<file path="config.mk">
export PLATFORM = ihp-sg13g2
export DESIGN_NAME = rx_parser_flat
export DESIGN_NICKNAME = d
export VERILOG_FILES = /design/src/rtl/rx_parser_pkg.sv /design/src/rtl/rx_parser_if.sv /design/src/rtl/rx_parser_uart_rx.sv /design/src/rtl/rx_parser.sv /design/src/flat_wrapper.sv
export SDC_FILE = /design/constraint.sdc
export NUM_CORES = 1
export LEC_CHECK = 0
export BUFFER_PORTS_ARGS = -buffer_cell sg13g2_buf_4
export CORE_UTILIZATION = 52
export DETAILED_ROUTE_END_ITERATION = 10
export GPL_ROUTABILITY_DRIVEN = 0
export GPL_TIMING_DRIVEN = 0
export HOLD_SLACK_MARGIN = 0.02
export PLACE_DENSITY = 0.83
export REMOVE_ABC_BUFFERS = 1
export SLEW_MARGIN = 20
export SYNTH_ARGS = -nofsm -noshare
export SYNTH_HDL_FRONTEND = slang
export SYNTH_SLANG_ARGS = --single-unit
export TNS_END_PERCENT = 1
</file>
<file path="constraint.sdc">
create_clock -name clk -period 1.5 [get_ports clk]
set_input_delay 0.15 -clock clk [delete_from_list [all_inputs] [get_ports clk]]
set_output_delay 0.15 -clock clk [all_outputs]
set_load 0.05 [all_outputs]
</file>
<file path="src/rtl/rx_parser_pkg.sv">
// Shared types, ASCII codes and byte classifiers for the set-point command parser.
// Included by the UART receiver and the parser FSM.
package rx_parser_pkg;

    typedef enum logic [2:0] {
        IDLE,
        EQ,
        TENS,
        ONES,
        DOT,
        TENTHS,
        TERM
    } rx_state_t;

    typedef enum logic [1:0] {
        U_IDLE,
        U_START,
        U_DATA,
        U_STOP
    } uart_state_t;

    localparam logic [7:0] ASC_S   = 8'h53;
    localparam logic [7:0] ASC_s   = 8'h73;
    localparam logic [7:0] ASC_EQ  = 8'h3D;
    localparam logic [7:0] ASC_DOT = 8'h2E;
    localparam logic [7:0] ASC_0   = 8'h30;
    localparam logic [7:0] ASC_9   = 8'h39;
    localparam logic [7:0] ASC_CR  = 8'h0D;
    localparam logic [7:0] ASC_LF  = 8'h0A;

    function automatic logic is_digit(input logic [7:0] b);
        return (b >= ASC_0) && (b <= ASC_9);
    endfunction

    function automatic logic is_s(input logic [7:0] b);
        return (b == ASC_S) || (b == ASC_s);
    endfunction

endpackage

</file>
<file path="src/rtl/rx_parser_if.sv">
// Console-side bundle: serial line in, committed BCD set-point and status pulses out.
// master = console/host side, slave = parser.
interface rx_parser_if;
    logic        rx_serial;
    logic [11:0] bcd_setpoint;
    logic        setpoint_valid;
    logic        parse_error;

    modport master (
        output rx_serial,
        input  bcd_setpoint,
        input  setpoint_valid,
        input  parse_error
    );

    modport slave (
        input  rx_serial,
        output bcd_setpoint,
        output setpoint_valid,
        output parse_error
    );
endinterface

</file>
<file path="src/rtl/rx_parser_uart_rx.sv">
// UART receiver: 2-FF synchroniser, mid-bit start confirmation, LSB-first centre sampling.
// Frames with a low stop bit are dropped silently; rx_valid is a 1-cycle pulse.
module uart_rx
    import rx_parser_pkg::*;
#(
    parameter int NUM_BITS     = 8,
    parameter int CLKS_PER_BIT = 868
) (
    input  logic                clk,
    input  logic                reset_n,
    input  logic                rx_serial,
    output logic [NUM_BITS-1:0] rx_byte,
    output logic                rx_valid
);

    localparam int CW   = $clog2(CLKS_PER_BIT);
    localparam int BW   = $clog2(NUM_BITS + 1);
    localparam int HALF = CLKS_PER_BIT / 2;

    uart_state_t         state_q;
    logic                sync1_q, sync2_q, sync3_q;
    logic [CW-1:0]       cnt_q;
    logic [BW-1:0]       bit_q;
    logic [NUM_BITS-1:0] shift_q;
    logic [NUM_BITS-1:0] byte_q;
    logic                valid_q;

    assign rx_byte  = byte_q;
    assign rx_valid = valid_q;

    always_ff @(posedge clk) begin
        if (!reset_n) begin
            sync1_q <= 1'b1;
            sync2_q <= 1'b1;
            sync3_q <= 1'b1;
            state_q <= U_IDLE;
            cnt_q   <= '0;
            bit_q   <= '0;
            shift_q <= '0;
            byte_q  <= '0;
            valid_q <= 1'b0;
        end else begin
            sync1_q <= rx_serial;
            sync2_q <= sync1_q;
            sync3_q <= sync2_q;
            valid_q <= 1'b0;
            case (state_q)
                U_IDLE: begin
                    // Falling edge only, so a line stuck low after a bad frame cannot retrigger.
                    if (sync3_q && !sync2_q) begin
                        state_q <= U_START;
                        cnt_q   <= '0;
                    end
                end
                U_START: begin
                    if (cnt_q == CW'(HALF - 1)) begin
                        cnt_q   <= '0;
                        bit_q   <= '0;
                        state_q <= sync2_q ? U_IDLE : U_DATA;
                    end else begin
                        cnt_q <= cnt_q + 1'b1;
                    end
                end
                U_DATA: begin
                    if (cnt_q == CW'(CLKS_PER_BIT - 1)) begin
                        cnt_q   <= '0;
                        shift_q <= {sync2_q, shift_q[NUM_BITS-1:1]};
                        if (bit_q == BW'(NUM_BITS - 1)) begin
                            state_q <= U_STOP;
                        end else begin
                            bit_q <= bit_q + 1'b1;
                        end
                    end else begin
                        cnt_q <= cnt_q + 1'b1;
                    end
                end
                U_STOP: begin
                    if (cnt_q == CW'(CLKS_PER_BIT - 1)) begin
                        cnt_q   <= '0;
                        state_q <= U_IDLE;
                        if (sync2_q) begin
                            byte_q  <= shift_q;
                            valid_q <= 1'b1;
                        end
                    end else begin
                        cnt_q <= cnt_q + 1'b1;
                    end
                end
                default: state_q <= U_IDLE;
            endcase
        end
    end

endmodule

</file>
<file path="src/rtl/rx_parser.sv">
// Parses "S=dd.d<CR|LF>" from the UART console into a 12-bit BCD set-point with valid/error pulses.
// Optional inter-character timeout enabled by defining RX_PARSER_TIMEOUT_EN.
module rx_parser
    import rx_parser_pkg::*;
#(
    parameter int          NUM_BITS       = 8,
    parameter int          CLKS_PER_BIT   = 868,
    parameter logic [11:0] RESET_SETPOINT = 12'h300,
    parameter int          TIMEOUT_CYCLES = 1_000_000
) (
    input  logic          clk,
    input  logic          reset_n,
    rx_parser_if.slave    bus
);

    logic [NUM_BITS-1:0] rx_byte;
    logic                rx_valid;
    logic [7:0]          rx_chr;
    logic [7:0]          diff_d;
    logic [3:0]          digit_d;
    logic                accept_d;
    rx_state_t           next_state_d;
    rx_state_t           fail_state_d;
    logic                tmo_hit;

    rx_state_t   state_q;
    logic [3:0]  tens_q, ones_q, tenths_q;
    logic [11:0] setpoint_q;
    logic        valid_q;
    logic        err_q;

    uart_rx #(
        .NUM_BITS     (NUM_BITS),
        .CLKS_PER_BIT (CLKS_PER_BIT)
    ) u_uart_rx (
        .clk       (clk),
        .reset_n   (reset_n),
        .rx_serial (bus.rx_serial),
        .rx_byte   (rx_byte),
        .rx_valid  (rx_valid)
    );

    assign rx_chr       = 8'(rx_byte);
    assign diff_d       = rx_chr - ASC_0;
    assign digit_d      = diff_d[3:0];
    assign fail_state_d = is_s(rx_chr) ? EQ : IDLE;

    always_comb begin
        accept_d     = 1'b0;
        next_state_d = IDLE;
        case (state_q)
            IDLE:   begin accept_d = is_s(rx_chr);                            next_state_d = EQ;     end
            EQ:     begin accept_d = (rx_chr == ASC_EQ);                      next_state_d = TENS;   end
            TENS:   begin accept_d = is_digit(rx_chr);                        next_state_d = ONES;   end
            ONES:   begin accept_d = is_digit(rx_chr);                        next_state_d = DOT;    end
            DOT:    begin accept_d = (rx_chr == ASC_DOT);                     next_state_d = TENTHS; end
            TENTHS: begin accept_d = is_digit(rx_chr);                        next_state_d = TERM;   end
            TERM:   begin accept_d = (rx_chr == ASC_CR) || (rx_chr == ASC_LF); next_state_d = IDLE;  end
            default: begin accept_d = 1'b0;                                   next_state_d = IDLE;   end
        endcase
    end

`ifdef RX_PARSER_TIMEOUT_EN
    localparam int TW = $clog2(TIMEOUT_CYCLES);
    logic [TW-1:0] tmo_q;

    assign tmo_hit = (state_q != IDLE) && (tmo_q == TW'(TIMEOUT_CYCLES - 1));

    always_ff @(posedge clk) begin
        if (!reset_n || rx_valid || state_q == IDLE) begin
            tmo_q <= '0;
        end else if (!tmo_hit) begin
            tmo_q <= tmo_q + 1'b1;
        end
    end
`else
    assign tmo_hit = 1'b0;
`endif

    always_ff @(posedge clk) begin
        if (!reset_n) begin
            state_q    <= IDLE;
            tens_q     <= '0;
            ones_q     <= '0;
            tenths_q   <= '0;
            setpoint_q <= RESET_SETPOINT;
            valid_q    <= 1'b0;
            err_q      <= 1'b0;
        end else begin
            valid_q <= 1'b0;
            err_q   <= 1'b0;
            if (rx_valid) begin
                if (accept_d) begin
                    state_q <= next_state_d;
                    case (state_q)
                        TENS:   tens_q   <= digit_d;
                        ONES:   ones_q   <= digit_d;
                        TENTHS: tenths_q <= digit_d;
                        TERM: begin
                            setpoint_q <= {tens_q, ones_q, tenths_q};
                            valid_q    <= 1'b1;
                        end
                        default: ;
                    endcase
                end else if (state_q != IDLE) begin
                    // An 'S' that breaks a command restarts parsing instead of being lost.
                    state_q  <= fail_state_d;
                    err_q    <= 1'b1;
                    tens_q   <= '0;
                    ones_q   <= '0;
                    tenths_q <= '0;
                end
            end else if (tmo_hit) begin
                state_q  <= IDLE;
                err_q    <= 1'b1;
                tens_q   <= '0;
                ones_q   <= '0;
                tenths_q <= '0;
            end
        end
    end

    assign bus.bcd_setpoint   = setpoint_q;
    assign bus.setpoint_valid = valid_q;
    assign bus.parse_error    = err_q;

endmodule

</file>
<file path="src/flat_wrapper.sv">
// flat-port wrapper written by rule: the top's interface ports become plain ports
module rx_parser_flat import rx_parser_pkg::*;
#(
    parameter int          NUM_BITS       = 8,
    parameter int          CLKS_PER_BIT   = 868,
    parameter logic [11:0] RESET_SETPOINT = 12'h300,
    parameter int          TIMEOUT_CYCLES = 1_000_000
)
  (clk, reset_n, bus_rx_serial, bus_bcd_setpoint, bus_setpoint_valid, bus_parse_error);
  rx_parser_if bus_i ();
  input  logic clk;
  input  logic reset_n;
  input wire logic [$bits(bus_i.rx_serial)-1:0] bus_rx_serial;
  output wire logic [$bits(bus_i.bcd_setpoint)-1:0] bus_bcd_setpoint;
  output wire logic [$bits(bus_i.setpoint_valid)-1:0] bus_setpoint_valid;
  output wire logic [$bits(bus_i.parse_error)-1:0] bus_parse_error;
  assign bus_i.rx_serial = bus_rx_serial;
  assign bus_bcd_setpoint = bus_i.bcd_setpoint;
  assign bus_setpoint_valid = bus_i.setpoint_valid;
  assign bus_parse_error = bus_i.parse_error;
  rx_parser #(.NUM_BITS(NUM_BITS), .CLKS_PER_BIT(CLKS_PER_BIT), .RESET_SETPOINT(RESET_SETPOINT), .TIMEOUT_CYCLES(TIMEOUT_CYCLES)) u_core (.clk(clk), .reset_n(reset_n), .bus(bus_i));
endmodule
</file>
Yosys cells after proc, flatten, opt, wreduce, memory -nomap -nowiden

Index checks and enable logic that the tools add are counted.

Bits in registers: 65
Input port bits: 3
Output and inout port bits: 14
Logic and storage cells: 108

Add/subtract/negate cells: 3
Magnitude comparators: 2
Eq/ne operators: 27
Mux-type cells: 34
Bitwise operators: 2
Reduce and logical (&&, ||, !) cells: 24

Operator list:

| kind                    | count |
|---|---|
| $mux W4                 | 13 |
| $mux W10                | 3 |
| $pmux W10 S3            | 1 |
| $reduce_and A3 Y1       | 7 |
| $ne A2 B2 Y1 const B    | 9 |
| $pmux W3 S6             | 1 |
| $eq A8 B4 Y1 const B    | 2 |
| $eq A8 B6 Y1 const B    | 2 |
| $eq A8 B7 Y1 const B    | 2 |
| $mux W2                 | 6 |
| $add A10 B1 Y10 const B | 1 |
| $eq A10 B10 Y1 const B  | 1 |
| $eq A10 B9 Y1 const B   | 1 |
| $eq A3 B3 Y1 const B    | 3 |
| $mux W3                 | 3 |
| $ge A8 B6 Y1 const B    | 1 |
| $le A8 B6 Y1 const B    | 1 |
| $pmux W2 S4             | 1 |
| $pmux W4 S2             | 1 |
| $eq A3 B2 Y1 const B    | 2 |
| $reduce_or A3 Y1        | 2 |
| $pmux W1 S5             | 1 |
| $reduce_and A5 Y1       | 1 |
| $add A4 B1 Y4 const B   | 1 |
| 17 further kinds        | 26 |

Logic depth before layout (Yosys ltp)

Gate-level depths: netlist of run 1.

Word-level depth: 6
Depth in mapped cells: 7

By module

A second synthesis of run 1 with hierarchy kept.

Cells, all modules: 364
Area, all modules: 6,170.5 µm²

Modules (own cells, without submodules):

| module    | times used | cells an instance | area an instance (µm²) | sequential area each (µm²) |
|---|---|---|---|---|
| uart_rx   | 1          | 192               | 3,445.5                | 1,763.6 |
| rx_parser | 1          | 172               | 2,725.1                | 1,420.7 |

Worst setup path before layout of run 1

No wires, ideal clock.

Path kind: register -> register
From: reg u_core.u_uart_rx.cnt_q[4]
To: reg u_core.u_uart_rx.bit_q[1]
Setup time: 122 ps
Arrival: 1,031 ps
Data required time: 1,378 ps
Path slack: 347 ps
Cell stages (with the launch flop): 7
Path buffers: 1
Clock period less this slack: 1,153 ps
Path through: dfrbpq_1 -> nand2_1 -> nor4_1 -> nand3_1 -> buf_4 -> a221oi_1 -> mux2_1

Cells in the longest elaborated chain, start to end: 3

RTL lines:

| item                                                   | RTL line                                         | source |
|---|---|---|
| from (decl)                                            | rx_parser_uart_rx.sv:22                          | `logic [CW-1:0] cnt_q;` |
| from (signal assigned)                                 | rx_parser_uart_rx.sv:61                          | `cnt_q <= cnt_q + 1'b1;` |
| from (signal assigned)                                 | rx_parser_uart_rx.sv:74                          | `cnt_q <= cnt_q + 1'b1;` |
| from (signal assigned)                                 | rx_parser_uart_rx.sv:86                          | `cnt_q <= cnt_q + 1'b1;` |
| $eq A10 B10 Y1 / $eq A10 B9 Y1 (equally long branches) | rx_parser_uart_rx.sv:65, rx_parser_uart_rx.sv:56 |  |
| $ne A2 B2 Y1 (no source line)                          | -                                                |  |
| $reduce_and A4 Y1 (no source line) (*)                 | -                                                |  |
| to (signal assigned)                                   | rx_parser_uart_rx.sv:71                          | `bit_q <= bit_q + 1'b1;` |
| to (decl)                                              | rx_parser_uart_rx.sv:23                          | `logic [BW-1:0] bit_q;` |

Mark *: on every way between the ends. The rest lies on a longest branch, timed or not.
A chain may end at the register's enable or synchronous reset.

Worst setup path after layout of run 1

From: reg u_core.state_q[0]
To: reg u_core.err_q (netlist: u_core.bus.parse_error)

Cells in the longest elaborated chain, start to end: 4

RTL lines:

| item                                                | RTL line         | source |
|---|---|---|
| from (decl)                                         | rx_parser.sv:26  | `rx_state_t state_q;` |
| from (signal assigned)                              | rx_parser.sv:94  | `state_q <= next_state_d;` |
| from (signal assigned)                              | rx_parser.sv:107 | `state_q <= fail_state_d;` |
| $eq A3 B2 Y1 / $eq A3 B3 Y1 (equally long branches) | rx_parser.sv:51  | `case (state_q)` |
| $reduce_or A3 Y1 (no source line)                   | -                |  |
| $pmux W1 S5                                         | rx_parser.sv:51  |  |
| $reduce_or A3 Y1 (no source line)                   | -                |  |
| to (signal assigned)                                | rx_parser.sv:88  | `err_q <= 1'b0;` |
| to (signal assigned)                                | rx_parser.sv:91  | `err_q <= 1'b0;` |
| to (signal assigned)                                | rx_parser.sv:108 | `err_q <= 1'b1;` |
| to (decl)                                           | rx_parser.sv:30  | `logic err_q;` |

Parallel ways exist; a longest one is shown, timed or not.

==> impl_results.md, run 1 <==
* Count of cell types in the netlist at 37
* Cell Rows at 28
* DRC Markers at 0
* H-tree levels at 4
* Post-Synthesis Cells at 381
* PwrDens at 504.8 mW/mm2
* Clock slew at reported path FFs at roughly 0.030 ns
* Dominant synthesized flop cell: dfrbpq_1
* Crit path top cell by count: buf_2
* Vias per std cell at 5.865
* Status: complete, but fails checks
* Critical Path End Type: flop
* Placed cells at 468
* Skew-Pair Late Insertion Delay at 0.33 ns
* Compound-gate portion of the synthesized area at 0.1198
* CTS max path bufs at 2
* Max Fclk at 0.6962 GHz
* Inserted Clock Buffers at 17
* Final hold violations at 0
* Mux cell area share after synthesis at 0.01160
* Die height at 144.7 um
* Measured slew at the worst slew-check pin at around 0.37 ns
* Failing checks: fanout limit
* I/O pins at 17
* Peak VDD IR at 12.88 mV
* Core area at around 0.012 mm2
* Pre-antenna DRT Iters at 4
* CTS tree: done
* Slowest library cell on the worst path: nor3_1
* Area growth, synth to finish at 19.90%
* Metal4 wire length at 431 um
* Final worst-path cycle share at 0.9575
* Max-fanout violation count at 1
* Register area share after synthesis at 0.5090
* MaxCap Viol Count at 0
* N_diodes at 0
* DRT iter0 DRCs at 306
* DRT Metal2 WL at 6021 um
* Number of synthesized register bits at 65
* Crit path cell chain: buf_2 > nand2b_1 > nor4_1 > a21o_2 > buf_2 > nor3_1 > and4_1
* DP HPWL at 7789 um
* Final ANT Viol Nets at 0
* Synth Warn # at 1
* Syn Std Cell Area at around 0.0063 mm2
* Hold Crit Class: in -> reg
* Setup CP Type: reg -> reg
* Commonest non-fill, non-tap cells in the layout: dfrbpq_1, tiehi, nand2_1, a21oi_1, o21ai_1
* WP data arrival at 1.65 ns
* Hold depth at 3
* Leak pwr at just under 300 nW
* Critical path startpoint category: flop
* Final std cells w/o fill at a little over 500
* Max Transition Viols Final at 0
* Critical path peak fanout at 8
* Global-route wire length before repair at 17580 um
* Place WS at -0.3255 ns
* Sink Count at 65
* Number of global-route vias before repair at 2866
* Starting Density at 0.5425
* Simple-gate area share of the yosys netlist at 0.2863
* Largest net degree at the start of global routing at 17
* N_taps at 0
* Largest family of logic cells by synthesized area: simple AND/OR/NAND/NOR gates
* Xor/xnor cell area share of the yosys netlist at 0.02088
* Total wire length at 10470 um
* Total number of vias at 2950
* Slew HR at 0.8524
* Initial antenna violation count at 0
* Share of layout cells above drive strength 1 at 0.1272
* Min Clock Period, post-route at 1.436 ns
* Die Wd at 144.7 um
* PnR worst setup slack at 0.06373 ns
* Metal3 wire len at 4013 um
* Global route overflow at 0
* Die area at 0.02093 mm2
* Setup violators final at 0
* R2R cell count at 7
* Clk root buf: buf_4
* Total track usage at 0.07228
* Worst path required time at 1.71 ns
* Post-layout nets at 493
* Post-DR wirelength/cell at 20.81 um
* Worst clock skew at 0.002816 ns
* Hold WS at 0.1773 ns
* Max incr delay on CP at 0.28 ns
* Port Buffers at 16
* Average size of a mapped cell at 16.42 um2
layer usage:
layer,part of all wire,vias to the layer above,track usage
Metal2,0.58,1322,0.2066
Metal5,0,-,0
Metal1,-,1547,-
Metal3,0.38,81,0.09657
Metal4,0.041,0,0
cell families (layout without fill, tap and decap cells):
logic type / count (synthesis) / after routing
xor gates and xnor gates: 9 / 9
buffers and inverters: 35 / 93
other: 1 / 65
muxes: 4 / 4
DFF: 65 / 65
and+or+nand+nor: 191 / 191
AOI/OAI and AO/OA: 76 / 76
registers in the layout, summed over array words and instances (netlist names), 4 cells and up:
signal and cells:
u_core.tenths_q 4, u_core.tens_q 4, u_core.ones_q 4, u_core.u_uart_rx.shift_q 8, u_core.bus.bcd_setpoint 12, u_core.u_uart_rx.rx_byte 8
u_core.u_uart_rx.bit_q 4, u_core.u_uart_rx.cnt_q 10
where the power goes:
part,switching (mW),internal [mW]
Sequential,0.00864,2.34
Clock,0.522,0.833
Combinational,0.0591,0.0224
Total,0.590,3.20
final cells by class:
cell class / count / area [um2]
clock buffer: 17 / 391.9
clock inverter: 15 / 81.65
fill: 584 / 4032
inverter: 11 / 59.88
multi-input combinational: 280 / 2765
sequential: 65 / 3184
tie: 65 / 471.7
timing repair buffer: 50 / 546.1
worst paths after layout:
path | start | to | slack (ns)
min reg2reg | u_core.u_uart_rx.sync1_q | u_core.u_uart_rx.sync2_q | 0.26
max | u_core.state_q[0] | u_core.bus.parse_error | 0.06
min | reset_n | u_core.u_uart_rx.sync2_q | 0.18
max reg2reg | u_core.state_q[0] | u_core.bus.parse_error | 0.06
through the flow:
step,area [um2],TNS [ns],util,power [mW]
floorplan,6459,0,-,2.416
global placement,6692,-4.834,0.5802,2.438
detailed placement,6916,-5.442,0.5997,2.449
CTS,7426,0,0.6440,3.806
global route,7501,-0.01892,0.6504,3.910
finish,7501,0,0.6504,3.786
worst max-delay path, delay by kind of cell, from the launching register on:
family | cells | cell delay, ns
AND/OR/NAND/NOR | 4 | 0.70
buffers and inverters | 2 | 0.23
flip-flops | 1 | 0.19
AO/OA/AOI/OAI | 1 | 0.19
repair_timing:
action	in CTS	in global routing
gates resized for setup	7	14
setup endpoints to repair	21	24
endpoints found under the hold margin	1	0
hold buffers	1	0
pin swaps	2	2
setup buffers	1	2
synthesized netlist by cell type, types with 2 or more instances:
master | instances | area [um2]
a21o_1 | 4 | 50.80
a21oi_1 | 34 | 308.4
a221oi_1 | 7 | 101.6
and2_1 | 7 | 63.50
and3_1 | 2 | 25.40
and4_1 | 4 | 58.06
buf_1 | 14 | 101.6
buf_2 | 4 | 36.29
buf_4 | 2 | 29.03
buf_8 | 4 | 94.35
dfrbpq_1 | 65 | 3184
inv_1 | 11 | 59.88
mux2_1 | 4 | 72.58
nand2_1 | 44 | 319.3
nand2_2 | 8 | 87.09
nand2b_1 | 27 | 244.9
nand3_1 | 13 | 117.9
nand3b_1 | 7 | 88.91
nand4_1 | 16 | 174.2
nor2_1 | 19 | 137.9
nor2b_1 | 10 | 90.72
nor2b_2 | 2 | 25.40
nor3_1 | 8 | 72.58
nor4_1 | 8 | 87.09
o21ai_1 | 29 | 263.1
or2_1 | 6 | 54.43
or3_1 | 4 | 50.80
or4_1 | 2 | 29.03
xnor2_1 | 7 | 101.6
xor2_1 | 2 | 29.03
Power figures use the tool's default switching activity.
==> inputs of run 2 (changes only) <==
--- a/config.mk
+++ b/config.mk
@@ -6,12 +6,14 @@
 export NUM_CORES = 1
 export LEC_CHECK = 0
 export BUFFER_PORTS_ARGS = -buffer_cell sg13g2_buf_4
-export CORE_UTILIZATION = 52
+export CELL_PAD_IN_SITES_DETAIL_PLACEMENT = 1
+export CELL_PAD_IN_SITES_GLOBAL_PLACEMENT = 1
+export CORE_UTILIZATION = 49
 export DETAILED_ROUTE_END_ITERATION = 10
 export GPL_ROUTABILITY_DRIVEN = 0
 export GPL_TIMING_DRIVEN = 0
 export HOLD_SLACK_MARGIN = 0.02
-export PLACE_DENSITY = 0.83
+export PLACE_DENSITY = 0.92
 export REMOVE_ABC_BUFFERS = 1
 export SLEW_MARGIN = 20
 export SYNTH_ARGS = -nofsm -noshare
==> run 2 against run 1 <==
The run still ends with fanout limit unresolved; die area up 4.6%; sequential share of layout area down 0.23 points; setup slack better by 0.024 ns; critical endpoint is now u_core.ones_q[0]; cell count up 0.60%; routed wire length up 17%; power about the same; utilization down 3.8 points; critical path depth up 1; register-to-register slack better by 0.02 ns.
==> impl_results.md, run 2 (synthesis gave the netlist of run 1 again) <==
* Status: complete, but fails checks (unchanged)
* Failing checks: fanout limit (unchanged)
* DP HPWL at 8807 um (was 7789 um)
* Global route overflow at 0 (unchanged)
* Max Fclk at 0.7079 GHz (was 0.6962 GHz)
* Final worst-path cycle share at 0.9417 (was 0.9575)
* WP data arrival at 1.62 ns (was 1.65 ns)
* Slew HR at 0.8534 (was 0.8524)
* Clock slew at reported path FFs at 0.03 ns (about the same)
* Total wire length at 12240 um (was 10470 um)
* Final hold violations at 0 (unchanged)
* Die Wd at 148.0 um (was 144.7 um)
* Total number of vias at 3014 (was 2950)
* Starting Density at 0.5081 (was 0.5425)
* Setup violators final at 0 (unchanged)
* Critical path startpoint category: flop (unchanged)
* Max Transition Viols Final at 0 (unchanged)
* Worst clock skew at 0.002890 ns (was 0.002816 ns)
* Post-DR wirelength/cell at 24.18 um (was 20.81 um)
* Post-layout nets at 496 (was 493)
* Largest net degree at the start of global routing at 17 (unchanged)
* Reg2reg start: u_core.state_q[2] (was u_core.state_q[0])
* Hold Path Origin: reset_n (unchanged)
* Die height at 148.0 um (was 144.7 um)
* Share of layout cells above drive strength 1 at 0.1423 (was 0.1272)
* DRC Markers at 0 (unchanged)
* Number of global-route vias before repair at 3095 (was 2866)
* I/O pins at 17 (unchanged)
* CTS max path bufs at 2 (unchanged)
* Vias per std cell at 5.957 (was 5.865)
* Global-route wire length before repair at 19740 um (was 17580 um)
* Min Clock Period, post-route at 1.413 ns (was 1.436 ns)
* Port Buffers at 16 (unchanged)
* Critical Path End Type: flop (unchanged)
* Measured slew at the worst slew-check pin at 0.3676 ns (was 0.3700 ns)
* R2R cell count at 8 (was 7)
* Commonest non-fill, non-tap cells in the layout: tiehi, dfrbpq_1, nand2_1, a21oi_1, o21ai_1 (was dfrbpq_1, tiehi, nand2_1, a21oi_1, o21ai_1)
* PwrDens at 501.6 mW/mm2 (was 504.8 mW/mm2)
* N_diodes at 0 (unchanged)
* Cell Rows at 29 (was 28)
* Pre-antenna DRT Iters at 4 (unchanged)
* Final ANT Viol Nets at 0 (unchanged)
* Max FFs per register at 12 (unchanged)
* CTS tree: done (unchanged)
* Worst path required time at 1.70 ns (was 1.71 ns)
* Initial antenna violation count at 0 (unchanged)
* Sink Count at 65 (unchanged)
* Total track usage at 0.07930 (was 0.07228)
* PnR worst setup slack at 0.08740 ns (was 0.06373 ns)
* Hold Crit Class: in -> reg (unchanged)
* Die area at 0.02190 mm2 (was 0.02093 mm2)
* Area growth, synth to finish at 20.62% (was 19.90%)
* Max-fanout violation count at 1 (unchanged)
* Leak pwr at 281.0 nW (was 288.5 nW)
* Crit. Startpoint: u_core.state_q[2] (was u_core.state_q[0])
* Skew-Pair Late Insertion Delay at 0.33 ns (about the same)
* Peak VDD IR at 4.469 mV (was 12.88 mV)
* Clk root buf: buf_4 (unchanged)
* DRT iter0 DRCs at 299 (was 306)
* Commonest non-fill, non-tap cell in the layout: tiehi
* Hold depth at 3 (unchanged)
* H-tree levels at 4 (unchanged)
* Final Total Pwr at 3.785 mW (was 3.786 mW)
* Critical path peak fanout at 8 (unchanged)
* Inserted Clock Buffers at 17 (unchanged)
* Setup CP Type: reg -> reg (unchanged)
* Place WS at -0.4977 ns (was -0.3255 ns)
* N_taps at 0 (unchanged)
* Core area at 0.01231 mm2 (was 0.01153 mm2)
* MaxCap Viol Count at 0 (unchanged)
==> run 2: cell types whose count changed in the layout (fill, tap and decap cells not counted), sizes merged <==
cell	delta
buf	+3
==> run 2: final timing paths <==
kind	to	slack, ns
worst min register to register	u_core.u_uart_rx.sync2_q	0.28
worst min-delay path	u_core.u_uart_rx.sync1_q	0.13
worst max-delay path	u_core.ones_q[0]	0.09
worst max register to register	u_core.ones_q[0]	0.09
==> run 2: repair_timing <==
item	CTS	global route
pin swaps	1	0
gates cloned	0	0
hold buffers	1	0
endpoints found under the setup margin	23	34
gates resized for setup	12	18
setup buffers	4	1
hold endpoints to repair	1	0
==> run 2: cell type report <==
class                      count  area [um2]
multi-input combinational    280        2780
clock buffer                  17       391.9
timing repair buffer          53       575.2
tie                           65       471.7
clock inverter                15       81.65
fill                         818        4766
inverter                      11       59.88
sequential                    65        3186
==> run 2: routing by layer <==
layer   part of all wire  GRT usage  wire length, um  vias to the layer above
Metal5                 0          0                0                        -
Metal3              0.37     0.1061             4567                       91
Metal2              0.57     0.2255             6931                     1371
Metal1                 -          -                -                     1552
Metal4             0.060          0              738                        0
==> run 2: report_power, final <==
group / switching [mW] / internal [mW]
registers: 0.00906 / 2.34
logic: 0.0624 / 0.0238
clock network: 0.517 / 0.832
total: 0.588 / 3.20
==> run 2: critical path, cell delays in order, from the launching register on <==
cell      delay [ns]
dfrbpq_1        0.22
buf_4           0.14
or3_2           0.12
nor4_2          0.05
a21o_2          0.16
buf_1           0.10
a221oi_1        0.24
buf_4           0.20
o21ai_1         0.08
==> run 2: through the flow <==
| stage | cell area [um2] | setup TNS (ns) | utilization | hold slack [ns] | instances |
|---|---|---|---|---|---|
| floorplan | 6459 | 0 | - | 0.2233 | 421 |
| global placement | 6692 | -5.731 | 0.5435 | 0.2641 | 437 |
| detailed placement | 6924 | -8.045 | 0.5623 | 0.2677 | 469 |
| CTS | 7464 | 0 | 0.6062 | 0.1226 | 505 |
| global route | 7546 | -0.008397 | 0.6129 | 0.1154 | 506 |
| finish | 7546 | 0 | 0.6129 | 0.1317 | 506 |
==> inputs of run 3 (changes only) <==
--- a/config.mk
+++ b/config.mk
@@ -14,6 +14,7 @@
 export GPL_TIMING_DRIVEN = 0
 export HOLD_SLACK_MARGIN = 0.02
 export PLACE_DENSITY = 0.92
+export RECOVER_POWER = 25
 export REMOVE_ABC_BUFFERS = 1
 export SLEW_MARGIN = 20
 export SYNTH_ARGS = -nofsm -noshare
==> run 3 against run 2 <==
The run still ends with fanout limit unresolved; routed wire length rose by 0.69%; first-iteration DRC count fell by 9.0%; critical path depth did not move; sequential cell count did not move; maximum frequency barely moved; die area did not move; non-clock buffer count did not move; clock-buffer cell count did not move; highest routed layer unchanged.
==> impl_results.md, run 3 (synthesis gave the netlist of run 1 again) <==
* Final worst-path cycle share at 0.9413 (was 0.9417)
* Skew-Pair Late Insertion Delay at 0.33 ns (about the same)
* Placed cells at 469 (unchanged)
* WP data arrival at 1.62 ns (about the same)
* Vias per std cell at 5.984 (was 5.957)
* Global-route wire length before repair at 19740 um (unchanged)
* Port Buffers at 16 (unchanged)
* Sink Count at 65 (unchanged)
* DRT Metal2 WL at 7139 um (was 6931 um)
* Storage cell area at 0.003186 mm2 (unchanged)
* Area after DPL at 0.006924 mm2 (unchanged)
* PwrDens at 509.3 mW/mm2 (was 501.6 mW/mm2)
* Hold Crit Class: in -> reg (unchanged)
* Total track usage at 0.07930 (unchanged)
* Max-fanout violation count at 1 (unchanged)
* Layout fillers at 832 (was 818)
* Area growth, synth to finish at 19.00% (was 20.62%)
* Final Total Pwr at 3.792 mW (was 3.785 mW)
* Setup CP Type: reg -> reg (unchanged)
* Setup violators final at 0 (unchanged)
* Global route overflow at 0 (unchanged)
* Die height at 148.0 um (unchanged)
* Max incr delay on CP at 0.23 ns (was 0.24 ns)
* Hold WS at 0.1288 ns (was 0.1317 ns)
* DRC Markers at 0 (unchanged)
* Crit path top cell by count: buf_4 (unchanged)
* MaxCap Viol Count at 0 (unchanged)
* Max Transition Viols Final at 0 (unchanged)
* Cell Rows at 29 (unchanged)
* Highest metal used: Metal4 (unchanged)
* Failing checks: fanout limit (unchanged)
* Total number of vias at 3028 (was 3014)
* H-tree levels at 4 (unchanged)
* Inserted Clock Buffers at 17 (unchanged)
* Measured slew at the worst slew-check pin at 0.3693 ns (was 0.3676 ns)
* Min Clock Period, post-route at 1.412 ns (was 1.413 ns)
* Status: complete, but fails checks (unchanged)
* Peak VDD IR at 4.606 mV (was 4.469 mV)
* Post-layout nets at 496 (unchanged)
* Clock power share at 0.358 (was 0.356)
* Share of layout cells above drive strength 1 at 0.1126 (was 0.1423)
* Slowest library cell on the worst path: a221oi_1 (unchanged)
* Commonest non-fill, non-tap cell in the layout: tiehi (unchanged)
* Fin util at 0.6046 (was 0.6129)
* TNS Setup at 0 ns (unchanged)
* Slew HR at 0.8527 (was 0.8534)
* I/O pins at 17 (unchanged)
* PnR worst setup slack at 0.08803 ns (was 0.08740 ns)
* Clock slew at reported path FFs at 0.03 ns (about the same)
* Number of global-route vias before repair at 3095 (unchanged)
* CTS max path bufs at 2 (unchanged)
* Critical path peak fanout at 8 (unchanged)
* Largest net degree at the start of global routing at 17 (unchanged)
* DP HPWL at 8807 um (unchanged)
* Max FFs per register at 12 (unchanged)
* Metal3 wire len at 4566 um (was 4567 um)
* Core area at 0.01231 mm2 (unchanged)
* Int Power at 3.197 mW (about the same)
* Final hold violations at 0 (unchanged)
* Die Wd at 148.0 um (unchanged)
* CTS tree: done (unchanged)
* Total wire length at 12320 um (was 12240 um)
* Metal4 wire length at 615 um (was 738 um)
* Leak pwr at 282.8 nW (was 281.0 nW)
* Worst path required time at 1.71 ns (was 1.70 ns)
* Final ANT Viol Nets at 0 (unchanged)
* Commonest non-fill, non-tap cells in the layout: tiehi, dfrbpq_1, nand2_1, buf_1, a21oi_1 (was tiehi, dfrbpq_1, nand2_1, a21oi_1, o21ai_1)
* Final std cells w/o fill at 506 (unchanged)
* Initial antenna violation count at 0 (unchanged)
* Sw Ratio at 0.1569 (was 0.1555)
* Die area at 0.02190 mm2 (unchanged)
* Place WS at -0.4977 ns (unchanged)
* Net Switching at 0.5949 mW (was 0.5885 mW)
* Crit path cell chain: buf_4 > or3_2 > nor4_2 > a21o_2 > buf_1 > a221oi_1 > buf_4 > o21ai_1 (unchanged)
* DRT iter0 DRCs at 272 (was 299)
* Combinational power share at 0.023 (about the same)
* Critical Path End Type: flop (unchanged)
* Pre-antenna DRT Iters at 4 (unchanged)
* Post-route cell area at 0.007444 mm2 (was 0.007546 mm2)
* Clk root buf: buf_4 (unchanged)
* Post-DR wirelength/cell at 24.35 um (was 24.18 um)
* Critical path startpoint category: flop (unchanged)
* Starting Density at 0.5081 (unchanged)
* N_taps at 0 (unchanged)
* Multi-input combinational cell area at 0.002780 mm2 (unchanged)
* Flop pwr share at 0.620 (was 0.621)
* Bufs and invs on worst path at 3 (unchanged)
* Critical path's top delay family: compound AO/OA/AOI/OAI gates (unchanged)
* Max Fclk at 0.7082 GHz (was 0.7079 GHz)
* N_diodes at 0 (unchanged)
* Worst clock skew at 0.003045 ns (was 0.002890 ns)
run 3: cell types whose count changed in the layout (fill, tap and decap cells not counted):
cell           previous run  this run
buf_1                    20        34
dlygate4sd2_1             0         1
buf_4                    21         6
run 3: worst reg2reg max path, stage delays in order, from the launching register on:
cell	delay [ns]
dfrbpq_1	0.22
buf_4	0.14
or3_2	0.12
nor4_2	0.05
a21o_2	0.16
buf_1	0.10
a221oi_1	0.23
buf_4	0.20
o21ai_1	0.08
run 3: final timing paths:
path / depth (start not counted) / slack [ns] / endpoint / startpoint
worst max-delay path: 8 / 0.09 / u_core.ones_q[0] / u_core.state_q[2]
worst max register to register: 8 / 0.09 / u_core.ones_q[0] / u_core.state_q[2]
worst min-delay path: 3 / 0.13 / u_core.u_uart_rx.sync1_q / reset_n
worst min register to register: 1 / 0.28 / u_core.u_uart_rx.sync2_q / u_core.u_uart_rx.sync1_q
run 3: area by class of cell:
type,instances,area share
tie,65,0.06337
clock inverter,15,0.01097
clock buffer,17,0.05264
multi-input combinational,280,0.3734
sequential,65,0.4280
timing repair buffer,53,0.06361
inverter,11,0.008043
run 3: what timing repair did:
item | in CTS | in global routing
setup endpoints to repair | 23 | 34
gates resized for setup | 12 | 18
setup buffers | 4 | 1
endpoints found under the hold margin | 1 | 0
pin swaps | 1 | 0
hold buffers | 1 | 0
run 3: routing by layer:
layer	track usage	vias to the layer above
Metal5	0	-
Metal4	0	0
Metal3	0.1061	85
Metal2	0.2255	1394
Metal1	-	1549
run 3: power groups by stage:
stage / clock, mW / sequential [mW] / combinational (mW)
after floorplan: 0 / 2.37 / 0.0461
after global placement: 0 / 2.37 / 0.0661
after detailed placement: 0 / 2.37 / 0.0781
after CTS: 1.38 / 2.35 / 0.0819
after global routing: 1.47 / 2.35 / 0.0976
final: 1.36 / 2.35 / 0.0860
